[src/rtl/vga_pkg.sv]
// vga_pkg: pixel/address widths, prefetch FSM states and standard frame sizes
package vga_pkg;
  localparam int PIX_W = 24;
  localparam int BYTES_PER_PIX = 4;
  localparam int ADDR_W = 30;
  localparam int PIX_640X480 = 307200;
  localparam int PIX_1280X960 = 1228800;
  localparam int PIX_1920X1080 = 2073600;
  typedef enum logic [1:0] {IDLE, REQ, WAIT_DATA, FLUSH} state_t;
endpackage

[src/rtl/vga_pix_prefetch_if.sv]
// vga_pix_prefetch_if: DDR3 burst read port, prefetcher is master, memory is slave
interface vga_pix_prefetch_if;
  import vga_pkg::*;
  logic rd_req;
  logic [ADDR_W-1:0] rd_addr;
  logic rd_ack;
  logic rd_data_valid;
  logic [PIX_W-1:0] rd_data;
  modport master (output rd_req, rd_addr, input rd_ack, rd_data_valid, rd_data);
  modport slave (input rd_req, rd_addr, output rd_ack, rd_data_valid, rd_data);
endinterface

[src/rtl/sync_fifo_fwft.sv]
// sync_fifo_fwft: first-word-fall-through FIFO with synchronous clear and occupancy output
module sync_fifo_fwft #(
  parameter int DEPTH = 64,
  parameter int WIDTH = 24,
  localparam int AW = $clog2(DEPTH),
  localparam int CW = AW + 1
) (
  input  logic clk,
  input  logic rst,
  input  logic clr,
  input  logic wr_en,
  input  logic [WIDTH-1:0] wr_data,
  input  logic rd_en,
  output logic [WIDTH-1:0] rd_data,
  output logic [CW-1:0] count,
  output logic empty
);
  logic [WIDTH-1:0] mem [DEPTH];
  logic [AW-1:0] wp, rp;
  logic full, do_wr, do_rd;
  assign empty = count == '0;
  assign full = count == CW'(DEPTH);
  assign do_wr = wr_en & ~full & ~clr;
  assign do_rd = rd_en & ~empty & ~clr;
  assign rd_data = mem[rp];
  always_ff @(posedge clk)
    if (do_wr) mem[wp] <= wr_data;
  always_ff @(posedge clk or posedge rst)
    if (rst) begin
      wp <= '0;
      rp <= '0;
      count <= '0;
    end else if (clr) begin
      wp <= '0;
      rp <= '0;
      count <= '0;
    end else begin
      wp <= wp + AW'(do_wr);
      rp <= rp + AW'(do_rd);
      count <= count + CW'(do_wr) - CW'(do_rd);
    end
endmodule

[src/rtl/vga_pix_prefetch.sv]
// vga_pix_prefetch: burst-prefetches frame pixels from DDR3 into a FWFT buffer; PREFETCH_STATS_EN adds underflow_cnt
module vga_pix_prefetch
  import vga_pkg::*;
#(
  parameter logic [ADDR_W-1:0] FRAME_BASE = '0,
  parameter int PIX_PER_FRAME = PIX_640X480,
  parameter int BURST_LEN = 16,
  parameter int FIFO_DEPTH = 64
) (
  input  logic clk,
  input  logic rst,
  input  logic vsync,
  input  logic pix_req,
  output logic [PIX_W-1:0] rgb_out,
  output logic underflow,
`ifdef PREFETCH_STATS_EN
  output logic [15:0] underflow_cnt,
`endif
  vga_pix_prefetch_if.master rd
);
  localparam int CW = $clog2(FIFO_DEPTH) + 1;
  localparam int BW = $clog2(BURST_LEN) + 1;
  localparam logic [ADDR_W-1:0] STEP = ADDR_W'(BURST_LEN * BYTES_PER_PIX);
  state_t state, nxt;
  logic [1:0] vs_r;
  logic vs_rise, flush_pend, last_beat, take, empty, wr_en;
  logic [BW-1:0] beat_cnt;
  logic [CW-1:0] count, reserved, free_slots;
  logic [31:0] frame_cnt;
  logic [PIX_W-1:0] head;
  assign vs_rise = vs_r[0] & ~vs_r[1];
  assign take = state == REQ && rd.rd_ack;
  assign last_beat = rd.rd_data_valid && beat_cnt == BW'(BURST_LEN - 1);
  assign reserved = state == WAIT_DATA ? CW'(BURST_LEN) - CW'(beat_cnt) : '0;
  assign free_slots = CW'(FIFO_DEPTH) - count - reserved;
  assign wr_en = state == WAIT_DATA && rd.rd_data_valid;
  assign rd.rd_req = state == REQ;
  assign rgb_out = empty ? '0 : head;
  sync_fifo_fwft #(.DEPTH(FIFO_DEPTH), .WIDTH(PIX_W)) u_fifo (
    .clk, .rst, .clr(vs_rise), .wr_en, .wr_data(rd.rd_data),
    .rd_en(pix_req), .rd_data(head), .count, .empty
  );
  always_comb begin
    nxt = state;
    case (state)
      IDLE: nxt = !vs_rise && free_slots >= CW'(BURST_LEN) && frame_cnt < PIX_PER_FRAME ? REQ : IDLE;
      REQ: nxt = !rd.rd_ack ? REQ : (vs_rise || flush_pend) ? FLUSH : WAIT_DATA;
      WAIT_DATA: nxt = last_beat ? IDLE : vs_rise ? FLUSH : WAIT_DATA;
      FLUSH: nxt = last_beat ? IDLE : FLUSH;
      default: nxt = IDLE;
    endcase
  end
  // a frame restart seen while requesting is deferred to the ack so rd_addr stays stable
  always_ff @(posedge clk or posedge rst)
    if (rst) begin
      state <= IDLE;
      vs_r <= '0;
      flush_pend <= 1'b0;
      beat_cnt <= '0;
      rd.rd_addr <= FRAME_BASE;
      frame_cnt <= '0;
      underflow <= 1'b0;
    end else begin
      state <= nxt;
      vs_r <= {vs_r[0], vsync};
      flush_pend <= state == REQ && !rd.rd_ack && (flush_pend || vs_rise);
      beat_cnt <= state == REQ ? '0 : beat_cnt + BW'(rd.rd_data_valid && (state == WAIT_DATA || state == FLUSH));
      if (take && !(vs_rise || flush_pend)) begin
        rd.rd_addr <= rd.rd_addr + STEP;
        frame_cnt <= frame_cnt + 32'(BURST_LEN);
      end else if (take || (vs_rise && state != REQ)) begin
        rd.rd_addr <= FRAME_BASE;
        frame_cnt <= '0;
      end
      underflow <= !vs_rise && (underflow || (pix_req && empty));
    end
`ifdef PREFETCH_STATS_EN
  always_ff @(posedge clk or posedge rst)
    if (rst) underflow_cnt <= '0;
    else if (vs_rise) underflow_cnt <= '0;
    else if (pix_req && empty && underflow_cnt != 16'hFFFF) underflow_cnt <= underflow_cnt + 16'd1;
`endif
endmodule

[src/flat_wrapper.sv]
// flat-port wrapper written by rule: the top's interface ports become plain ports
module vga_pix_prefetch_flat import vga_pkg::*;
#(
  parameter logic [ADDR_W-1:0] FRAME_BASE = '0,
  parameter int PIX_PER_FRAME = PIX_640X480,
  parameter int BURST_LEN = 16,
  parameter int FIFO_DEPTH = 64
)
  (clk, rst, vsync, pix_req, rgb_out, underflow, rd_rd_req, rd_rd_addr, rd_rd_ack, rd_rd_data_valid, rd_rd_data);
  vga_pix_prefetch_if rd_i ();
  input  logic clk;
  input  logic rst;
  input  logic vsync;
  input  logic pix_req;
  output logic [PIX_W-1:0] rgb_out;
  output logic underflow;
  output wire logic [$bits(rd_i.rd_req)-1:0] rd_rd_req;
  output wire logic [$bits(rd_i.rd_addr)-1:0] rd_rd_addr;
  input wire logic [$bits(rd_i.rd_ack)-1:0] rd_rd_ack;
  input wire logic [$bits(rd_i.rd_data_valid)-1:0] rd_rd_data_valid;
  input wire logic [$bits(rd_i.rd_data)-1:0] rd_rd_data;
  assign rd_rd_req = rd_i.rd_req;
  assign rd_rd_addr = rd_i.rd_addr;
  assign rd_i.rd_ack = rd_rd_ack;
  assign rd_i.rd_data_valid = rd_rd_data_valid;
  assign rd_i.rd_data = rd_rd_data;
  vga_pix_prefetch #(.FRAME_BASE(FRAME_BASE), .PIX_PER_FRAME(PIX_PER_FRAME), .BURST_LEN(BURST_LEN), .FIFO_DEPTH(FIFO_DEPTH)) u_core (.clk(clk), .rst(rst), .vsync(vsync), .pix_req(pix_req), .rgb_out(rgb_out), .underflow(underflow), .rd(rd_i));
endmodule
[config.mk]
export PLATFORM = asap7
export DESIGN_NAME = vga_pix_prefetch_flat
export DESIGN_NICKNAME = d
export VERILOG_FILES = /design/src/rtl/vga_pkg.sv /design/src/rtl/vga_pix_prefetch_if.sv /design/src/rtl/sync_fifo_fwft.sv /design/src/rtl/vga_pix_prefetch.sv /design/src/flat_wrapper.sv
export SDC_FILE = /design/constraint.sdc
export NUM_CORES = 2
export LEC_CHECK = 0
export BUFFER_PORTS_ARGS = -buffer_cell BUFx4_ASAP7_75t_R
export CORE_MARGIN = 1.2
export CORE_UTILIZATION = 58
export CORNER = BC
export CTS_BUF_LIST = BUFx2_ASAP7_75t_R BUFx4_ASAP7_75t_R BUFx8_ASAP7_75t_R
export DETAILED_ROUTE_END_ITERATION = 8
export GPL_TIMING_DRIVEN = 0
export PLACE_DENSITY = 0.76
export SLEW_MARGIN = 20
export SYNTH_ARGS = -nofsm -noshare
export SYNTH_HDL_FRONTEND = slang
export SYNTH_HIERARCHICAL = 1
export SYNTH_MINIMUM_KEEP_SIZE = 0
export SYNTH_SLANG_ARGS = --single-unit
[constraint.sdc]
# times in ps, capacitances in fF
create_clock -name clk -period 310 [get_ports clk]
set_input_delay 0 -clock clk [delete_from_list [all_inputs] [get_ports clk]]
set_output_delay 0 -clock clk [all_outputs]
set_load 0.5 [all_outputs]
[Yosys cells after proc, flatten, opt, wreduce, memory -nomap -nowiden]
Memories as Yosys holds them, arrays and structs flattened.
Cells that the tools add are included.
Cells by class
  $add $sub $neg: 10
  $lt $le $gt $ge: 2
  equality and inequality tests: 6
  muxes and demuxes: 19
  bitwise gates (word level): 9
  reductions and logical operators: 22
Operators with widths (count)
  32-bit 2-to-1 mux: 2
  30-bit 2-to-1 mux: 2
  32-bit by 5-bit adder with 32-bit output (second input constant): 1
  32-bit by 19-bit less-than comparator with 1-bit output (second input constant): 1
  30-bit by 7-bit adder with 30-bit output (second input constant): 1
  24-bit 2-to-1 mux: 1
  7-bit 2-to-1 mux: 2
  6-bit by 1-bit adder with 6-bit output: 2
  1-bit logical AND: 12
  6-bit 2-to-1 mux: 2
  2-bit one-hot mux with 4 select lines: 1
  7-bit by 1-bit adder with 7-bit output: 1
  7-bit == test (second input constant): 1
  7-bit by 5-bit >= comparator with 1-bit output (second input constant): 1
  7-bit zero test: 1
  7-bit by 1-bit subtractor with 7-bit output: 1
  7-bit subtractor: 1
  7-bit subtractor (first input constant): 1
  2-bit 2-to-1 mux: 3
  5-bit by 5-bit subtractor with 6-bit output (first input constant): 1
  5-bit by 1-bit adder with 5-bit output: 1
  1-bit bitwise AND: 5
  5-bit by 4-bit == test with 1-bit output (second input constant): 1
  1-bit 2-to-1 mux: 5
  9 further kinds: 18
Word-level totals
  bits in registers: 92
  bits in writable memories: 1536
  output and inout bits: 56
  logic and storage cells: 79
  memories: 1
Memories
  u_core.u_fifo.mem: words 64, width 24, rd ports 1, clocked after memory_dff 0, wr ports 1, RTL line sync_fifo_fwft.sv:18  | logic [WIDTH-1:0] mem [DEPTH];

[Depth between registers and ports, before layout]
  depth in word-level cells: 8
  depth in mapped cells: 15
  depth with buffers taken out: 14

[Hierarchy]
Netlist, hierarchy kept.
By module, submodules not included
  sync_fifo_fwft: times used 1, cells an instance 8182, area an instance 1037.265 µm²
  vga_pix_prefetch: times used 1, cells an instance 375, area an instance 52.998 µm²

[Least setup slack after synthesis]
Ideal clock, no wire load.
  path kind: reg2reg
  from: reg u_core.vs_r[0]
  to: reg u_core.u_fifo.count[6]
  setup time: 14.6 ps
  arrival: 325.2 ps
  slack: -29.9 ps
  stages on the path, launching flop included: 16
  period minus slack after synthesis: 339.9 ps
  path through: DFFASRHQNx1 -> INVx1 -> NAND2x1 -> INVx1 -> INVx1 -> BUFx2 -> NAND2x1 -> NOR2x1 -> XOR2x2 -> OR2x2 -> FAx1 -> INVx1 -> OR3x1 -> OA33x2 -> XNOR2x2 -> AND2x2
Between the ends
  cells in the longest elaborated chain, start to end: 6
  elaborated cells on any way between the ends: 7
  classes of those cells: add/sub (2); mux (1); bitwise (4)
Ends and longest elaborated chain
  from (decl): RTL line vga_pix_prefetch.sv:25  | logic [1:0] vs_r;
  from (signal assigned): RTL line vga_pix_prefetch.sv:65  | vs_r <= {vs_r[0], vsync};
  1-bit bitwise AND *: RTL line vga_pix_prefetch.sv:31  | assign vs_rise = vs_r[0] & ~vs_r[1];
  named net u_core.vs_rise: RTL line vga_pix_prefetch.sv:26  | logic vs_rise, flush_pend, last_beat, take, empty, wr_en;
  1-bit inverter: RTL line sync_fifo_fwft.sv:23, sync_fifo_fwft.sv:24
  1-bit bitwise AND: RTL line sync_fifo_fwft.sv:23  | assign do_wr = wr_en & ~full & ~clr;
  7-bit by 1-bit adder with 7-bit output: RTL line sync_fifo_fwft.sv:40  | count <= count + CW'(do_wr) - CW'(do_rd);
  7-bit by 1-bit subtractor with 7-bit output: RTL line sync_fifo_fwft.sv:40
  7-bit 2-to-1 mux *: RTL line sync_fifo_fwft.sv:33  | end else if (clr) begin
  to (signal assigned): RTL line sync_fifo_fwft.sv:40
  to (decl): RTL line sync_fifo_fwft.sv:15  | output logic [CW-1:0] count,
The timed path passes the listed nets; every way through them passes the cells marked *.
A chain may end at the register's enable or synchronous reset.

[Worst setup path in the final report]
  from: reg u_core.u_fifo.rp[1]
  to: out rgb_out[9]
Between the ends
  cells in the longest elaborated chain, start to end: 2
Ends and longest elaborated chain
  from (decl): RTL line sync_fifo_fwft.sv:19  | logic [AW-1:0] wp, rp;
  from (signal assigned): RTL line sync_fifo_fwft.sv:39  | rp <= rp + AW'(do_rd);
  memory 64 x 24 bit
  named net u_core.head[9]: RTL line vga_pix_prefetch.sv:30  | logic [PIX_W-1:0] head;
  24-bit 2-to-1 mux: RTL line vga_pix_prefetch.sv:38  | assign rgb_out = empty ? '0 : head;
  to (decl): RTL line flat_wrapper.sv:15  | output logic [PIX_W-1:0] rgb_out;
The timed path passes the listed nets, and every way through them passes these cells.

==> flow_summary.ini <==
[status]
status = finished with violations
violations = setup timing

[yosys]
synth_top_area_cell = DFFHQNx1
yosysTopAreaCellShare_pct = 41.08
avgSynthCellArea_sq_um = 0.1274
syn_inst = 8557
ys_seq_area_share_pct = 43.93
ys.warnings.count = 34
synth_async_sr_flop_share_pct = 5.068
synth_seq_cells = 1618
netlist_top_cells_area = DFFHQNx1 (41%), AO21x1 (12%), NOR2x1 (12%), NAND2x1 (9.1%), OA211x2 (5.6%)
synth_ff_type = DFFHQNx1
synthDistinctLibCells = 51
synthesis.area_sq_um = 1090

[route]
routedWlPerCell_microns = 3.788
dr.pass1.iters = 4
vias = 86392
vias_per_cell = 8.957
ant_nets = 0
wl_microns = 36540
first_iter_violations = 2262
drc = 0

[min_path]
hold_path_end = u_core/u_fifo/mem[8][21]
whs_path_depth = 7
hold_path_class = input port to flop
min_from = rd_rd_data[21]

[clocking]
cts_buffer_depth = 3
clkLatencyLatePin_ps = 91
h-tree-depth = 4
ctsRootBufferMaster = BUFx8
cts_num_sinks = 1618
clk_pin_slew_ps = 12
tritoncts = done
cts_made_buffers = 184

[timing]
setup_ws_ps = -86.51
fin_crit_sh_pct = 127.9
skew_ps = 8.026
slew_violations = 0
setup_viol = 29
max_slew.worst_pin.slew_ps = 171.2
hold_ws_ps = 13.45
hold_violations = 0
fin_tns_setup_ps = -1959
rsz0062_at_grt = true
clock.fmax_mhz = 2522
fin_crit_ps = 396.5
slew_headroom_pct = 46.51

[place]
gp_congestion = 0.7342
dp_slack_ps = -58.50
placed_cells = 9100
dp_hpwl_microns = 26720
post_dp_cell_area_sq_um = 1112
port_buffers = 56

[critical_path]
r2r-end = u_core/u_fifo/count[6]
path_buf_inv = 6
cp_common_cell = BUFx12f
crit_chain = BUFx6f -> BUFx12f -> BUFx12f -> BUFx12f -> BUFx6f -> OA211x2 -> OR4x1 -> AO21x2 -> AO221x1 -> AND2x2 -> BUFx4
worstSetupStartpoint = u_core/u_fifo/rp[1]
crit_path_end_kind = primary output
crit_fanout = 10
r2r_cells = 12
timing.rr.start = u_core/u_fifo/count[2]
regToRegSetupSlack_ps = -27
required_ps = 310
max_stage_delay_ps = 43
slowest_stage = DFFASRHQNx1
cp-start-kind = flop
cp_top_family = buffers and inverters
crit_type = flop to primary output
critPathArrivalTime_ps = 397

[global_route]
gr-total-overflow = 0
grt_use_total_pct = 19.82
grt_max_degree = 36
grt_pass1_vias = 71386
grt_pass1_wl_microns = 48960

[job]
max_cap_violations = 0

[layout]
final_area_sq_um = 1194
final_cells = 9645
n_fill_cell = 9619
nNetsFinal = 9157
synthToLayoutAreaGrowth_pct = 9.486
drive_gt1_share_pct = 26.80
insertedDiodeCount = 0

[die]
die-area_sq_um = 2094
io_pins = 86
core_sq_um = 1871
initial_utilization_pct = 58.27
fp-row-count = 160
die_h_microns = 45.76
dieWidth_microns = 45.76

[power_and_ir_drop]
cellPowerDensity_nw_per_um2 = 19630
power_frac_comb_pct = 37.0
sw_frac_of_total_pct = 33.60
clkPwrFrac_pct = 27.1
leakagePower_nw = 803.2
internal_power_w = 0.01556
switchingPower_w = 0.007874
sequentialPowerShare_pct = 35.9
vdd_drop_max_uv = 14960
-- cells by family after synthesis --
family / Yosys count / synth area share [%]
simple gates: 3062 / 24.88
compound gates: 2447 / 22.36
flops: 1618 / 43.93
buf+inv: 1390 / 8.263
xor+xnor: 35 / 0.5149
other cells: 3 / 0.01204
fa+ha+maj: 2 / 0.03076
-- per-layer routing --
layer / track usage, % / vias up / wire length, microns
M2: 43.24 / 45946 / 10540
M1: - / 29432 / -
M4: 13.31 / 1190 / 8496
M6: 0 / 2 / 130
M7: 0 / - / 10
M3: 36.61 / 9697 / 15840
M5: 4.964 / 125 / 1513
-- cells in the final DEF, fill, tap and decap left out, types with 81 or more instances in the layout --
| cell | instances |
|---|---|
| OR4x1 | 91 |
| OA211x2 | 519 |
| BUFx8 | 218 |
| AO33x2 | 121 |
| AO21x1 | 1524 |
| BUFx6f | 111 |
| DFFASRHQNx1 | 82 |
| INVx1 | 568 |
| DFFHQNx1 | 1536 |
| NAND2x1 | 1136 |
| BUFx3 | 226 |
| TIEHIx1 | 82 |
| NOR2x1 | 1482 |
| AND2x2 | 81 |
| OR3x1 | 101 |
| BUFx2 | 663 |
| OA21x2 | 148 |
-- metrics by stage --
stage / total power [W] / util, %
after detailed placement: 0.01596 / 59.43
after CTS: 0.02257 / 63.08
final: 0.02344 / 63.80
after floorplan: 0.01395 / -
after global routing: 0.02362 / 63.80
after global placement: 0.01593 / 59.42
-- repair_timing --
item                                    4_1_cts  5_1_grt
gates resized for setup                     351      184
gates cloned                                  2       12
hold buffers                                153        0
setup buffers                                15       60
endpoints found under the hold margin      1683        0
pin swaps                                    29       62
endpoints found under the setup margin      533      537
-- cell type report --
cell class | instances | area [sq um] | area share (%)
well taps | 401 | 11.69 | 0.9796
inverters | 577 | 25.57 | 2.142
flip-flops and latches | 1618 | 479.0 | 40.13
repair buffers | 299 | 27.18 | 2.277
tie cells | 88 | 3.849 | 0.3225
multi-input cells | 5546 | 524.1 | 43.91
plain buffers | 812 | 77.32 | 6.477
clock buffers | 275 | 42.38 | 3.551
clock inverters | 29 | 2.610 | 0.2186
-- flip-flops by register name, indices dropped and copies added (netlist names) --
| register | count |
|---|---|
| u_core/beat_cnt | 5 |
| u_core/flush_pend | 1 |
| u_core/frame_cnt | 28 |
| u_core/rd.rd_addr | 24 |
| u_core/state | 2 |
| u_core/u_fifo/count | 7 |
| u_core/u_fifo/mem | 1536 |
| u_core/u_fifo/rp | 6 |
| u_core/u_fifo/wp | 6 |
| u_core/underflow | 1 |
| u_core/vs_r | 2 |
-- Yosys cell counts, types with 2 or more instances --
| cell | n |
|---|---|
| NOR2x1 | 1484 |
| BUFx3 | 161 |
| BUFx6f | 32 |
| AND5x1 | 12 |
| OAI21x1 | 24 |
| OR5x1 | 13 |
| AND2x2 | 89 |
| AO221x1 | 23 |
| OR4x1 | 95 |
| OR3x2 | 4 |
| AOI21x1 | 14 |
| AO32x1 | 9 |
| NAND2x1 | 1140 |
| AND2x4 | 2 |
| XOR2x2 | 13 |
| OA33x2 | 33 |
| AND4x1 | 28 |
| OR2x2 | 25 |
| XNOR2x2 | 22 |
| BUFx2 | 601 |
| TIEHIx1 | 2 |
| DFFHQNx1 | 1536 |
| AO33x2 | 121 |
| AO21x2 | 10 |
| OA211x2 | 519 |
| AND3x1 | 54 |
| DFFASRHQNx1 | 82 |
| INVx2 | 2 |
| OR3x1 | 101 |
| INVx1 | 574 |
| OA21x2 | 148 |
| AO21x1 | 1540 |
| BUFx4f | 19 |
| OA31x2 | 2 |
| NOR2x2 | 7 |
-- how the worst max path moves through the flow --
stage / to / slack [ps] / depth (start not counted)
final: rgb_out[9] / -87 / 11
after detailed placement: u_core/u_fifo/count[6] / -59 / 14
after CTS: rgb_out[19] / -85 / 11
after global routing: rgb_out[17] / -90 / 12
after global placement: u_core/u_fifo/count[6] / -52 / 14
after floorplan: u_core/u_fifo/count[6] / -7 / 12
-- worst min-delay path, cell delays in order --
cell	delay, ps
BUFx2	10
BUFx2	12
BUFx2	12
BUFx2	13
BUFx2	13
BUFx2	26
AO21x1	24
-- power groups by stage --
| stage | registers (W) | clock network, W | logic (W) |
|---|---|---|---|
| floorplan | 0.00864 | 0 | 0.00532 |
| global placement | 0.00866 | 0 | 0.00727 |
| detailed placement | 0.00866 | 0 | 0.00730 |
| CTS | 0.00841 | 0.00629 | 0.00787 |
| global route | 0.00841 | 0.00654 | 0.00867 |
| finish | 0.00840 | 0.00635 | 0.00868 |
Note: power is estimated with default switching activity, not from simulation.
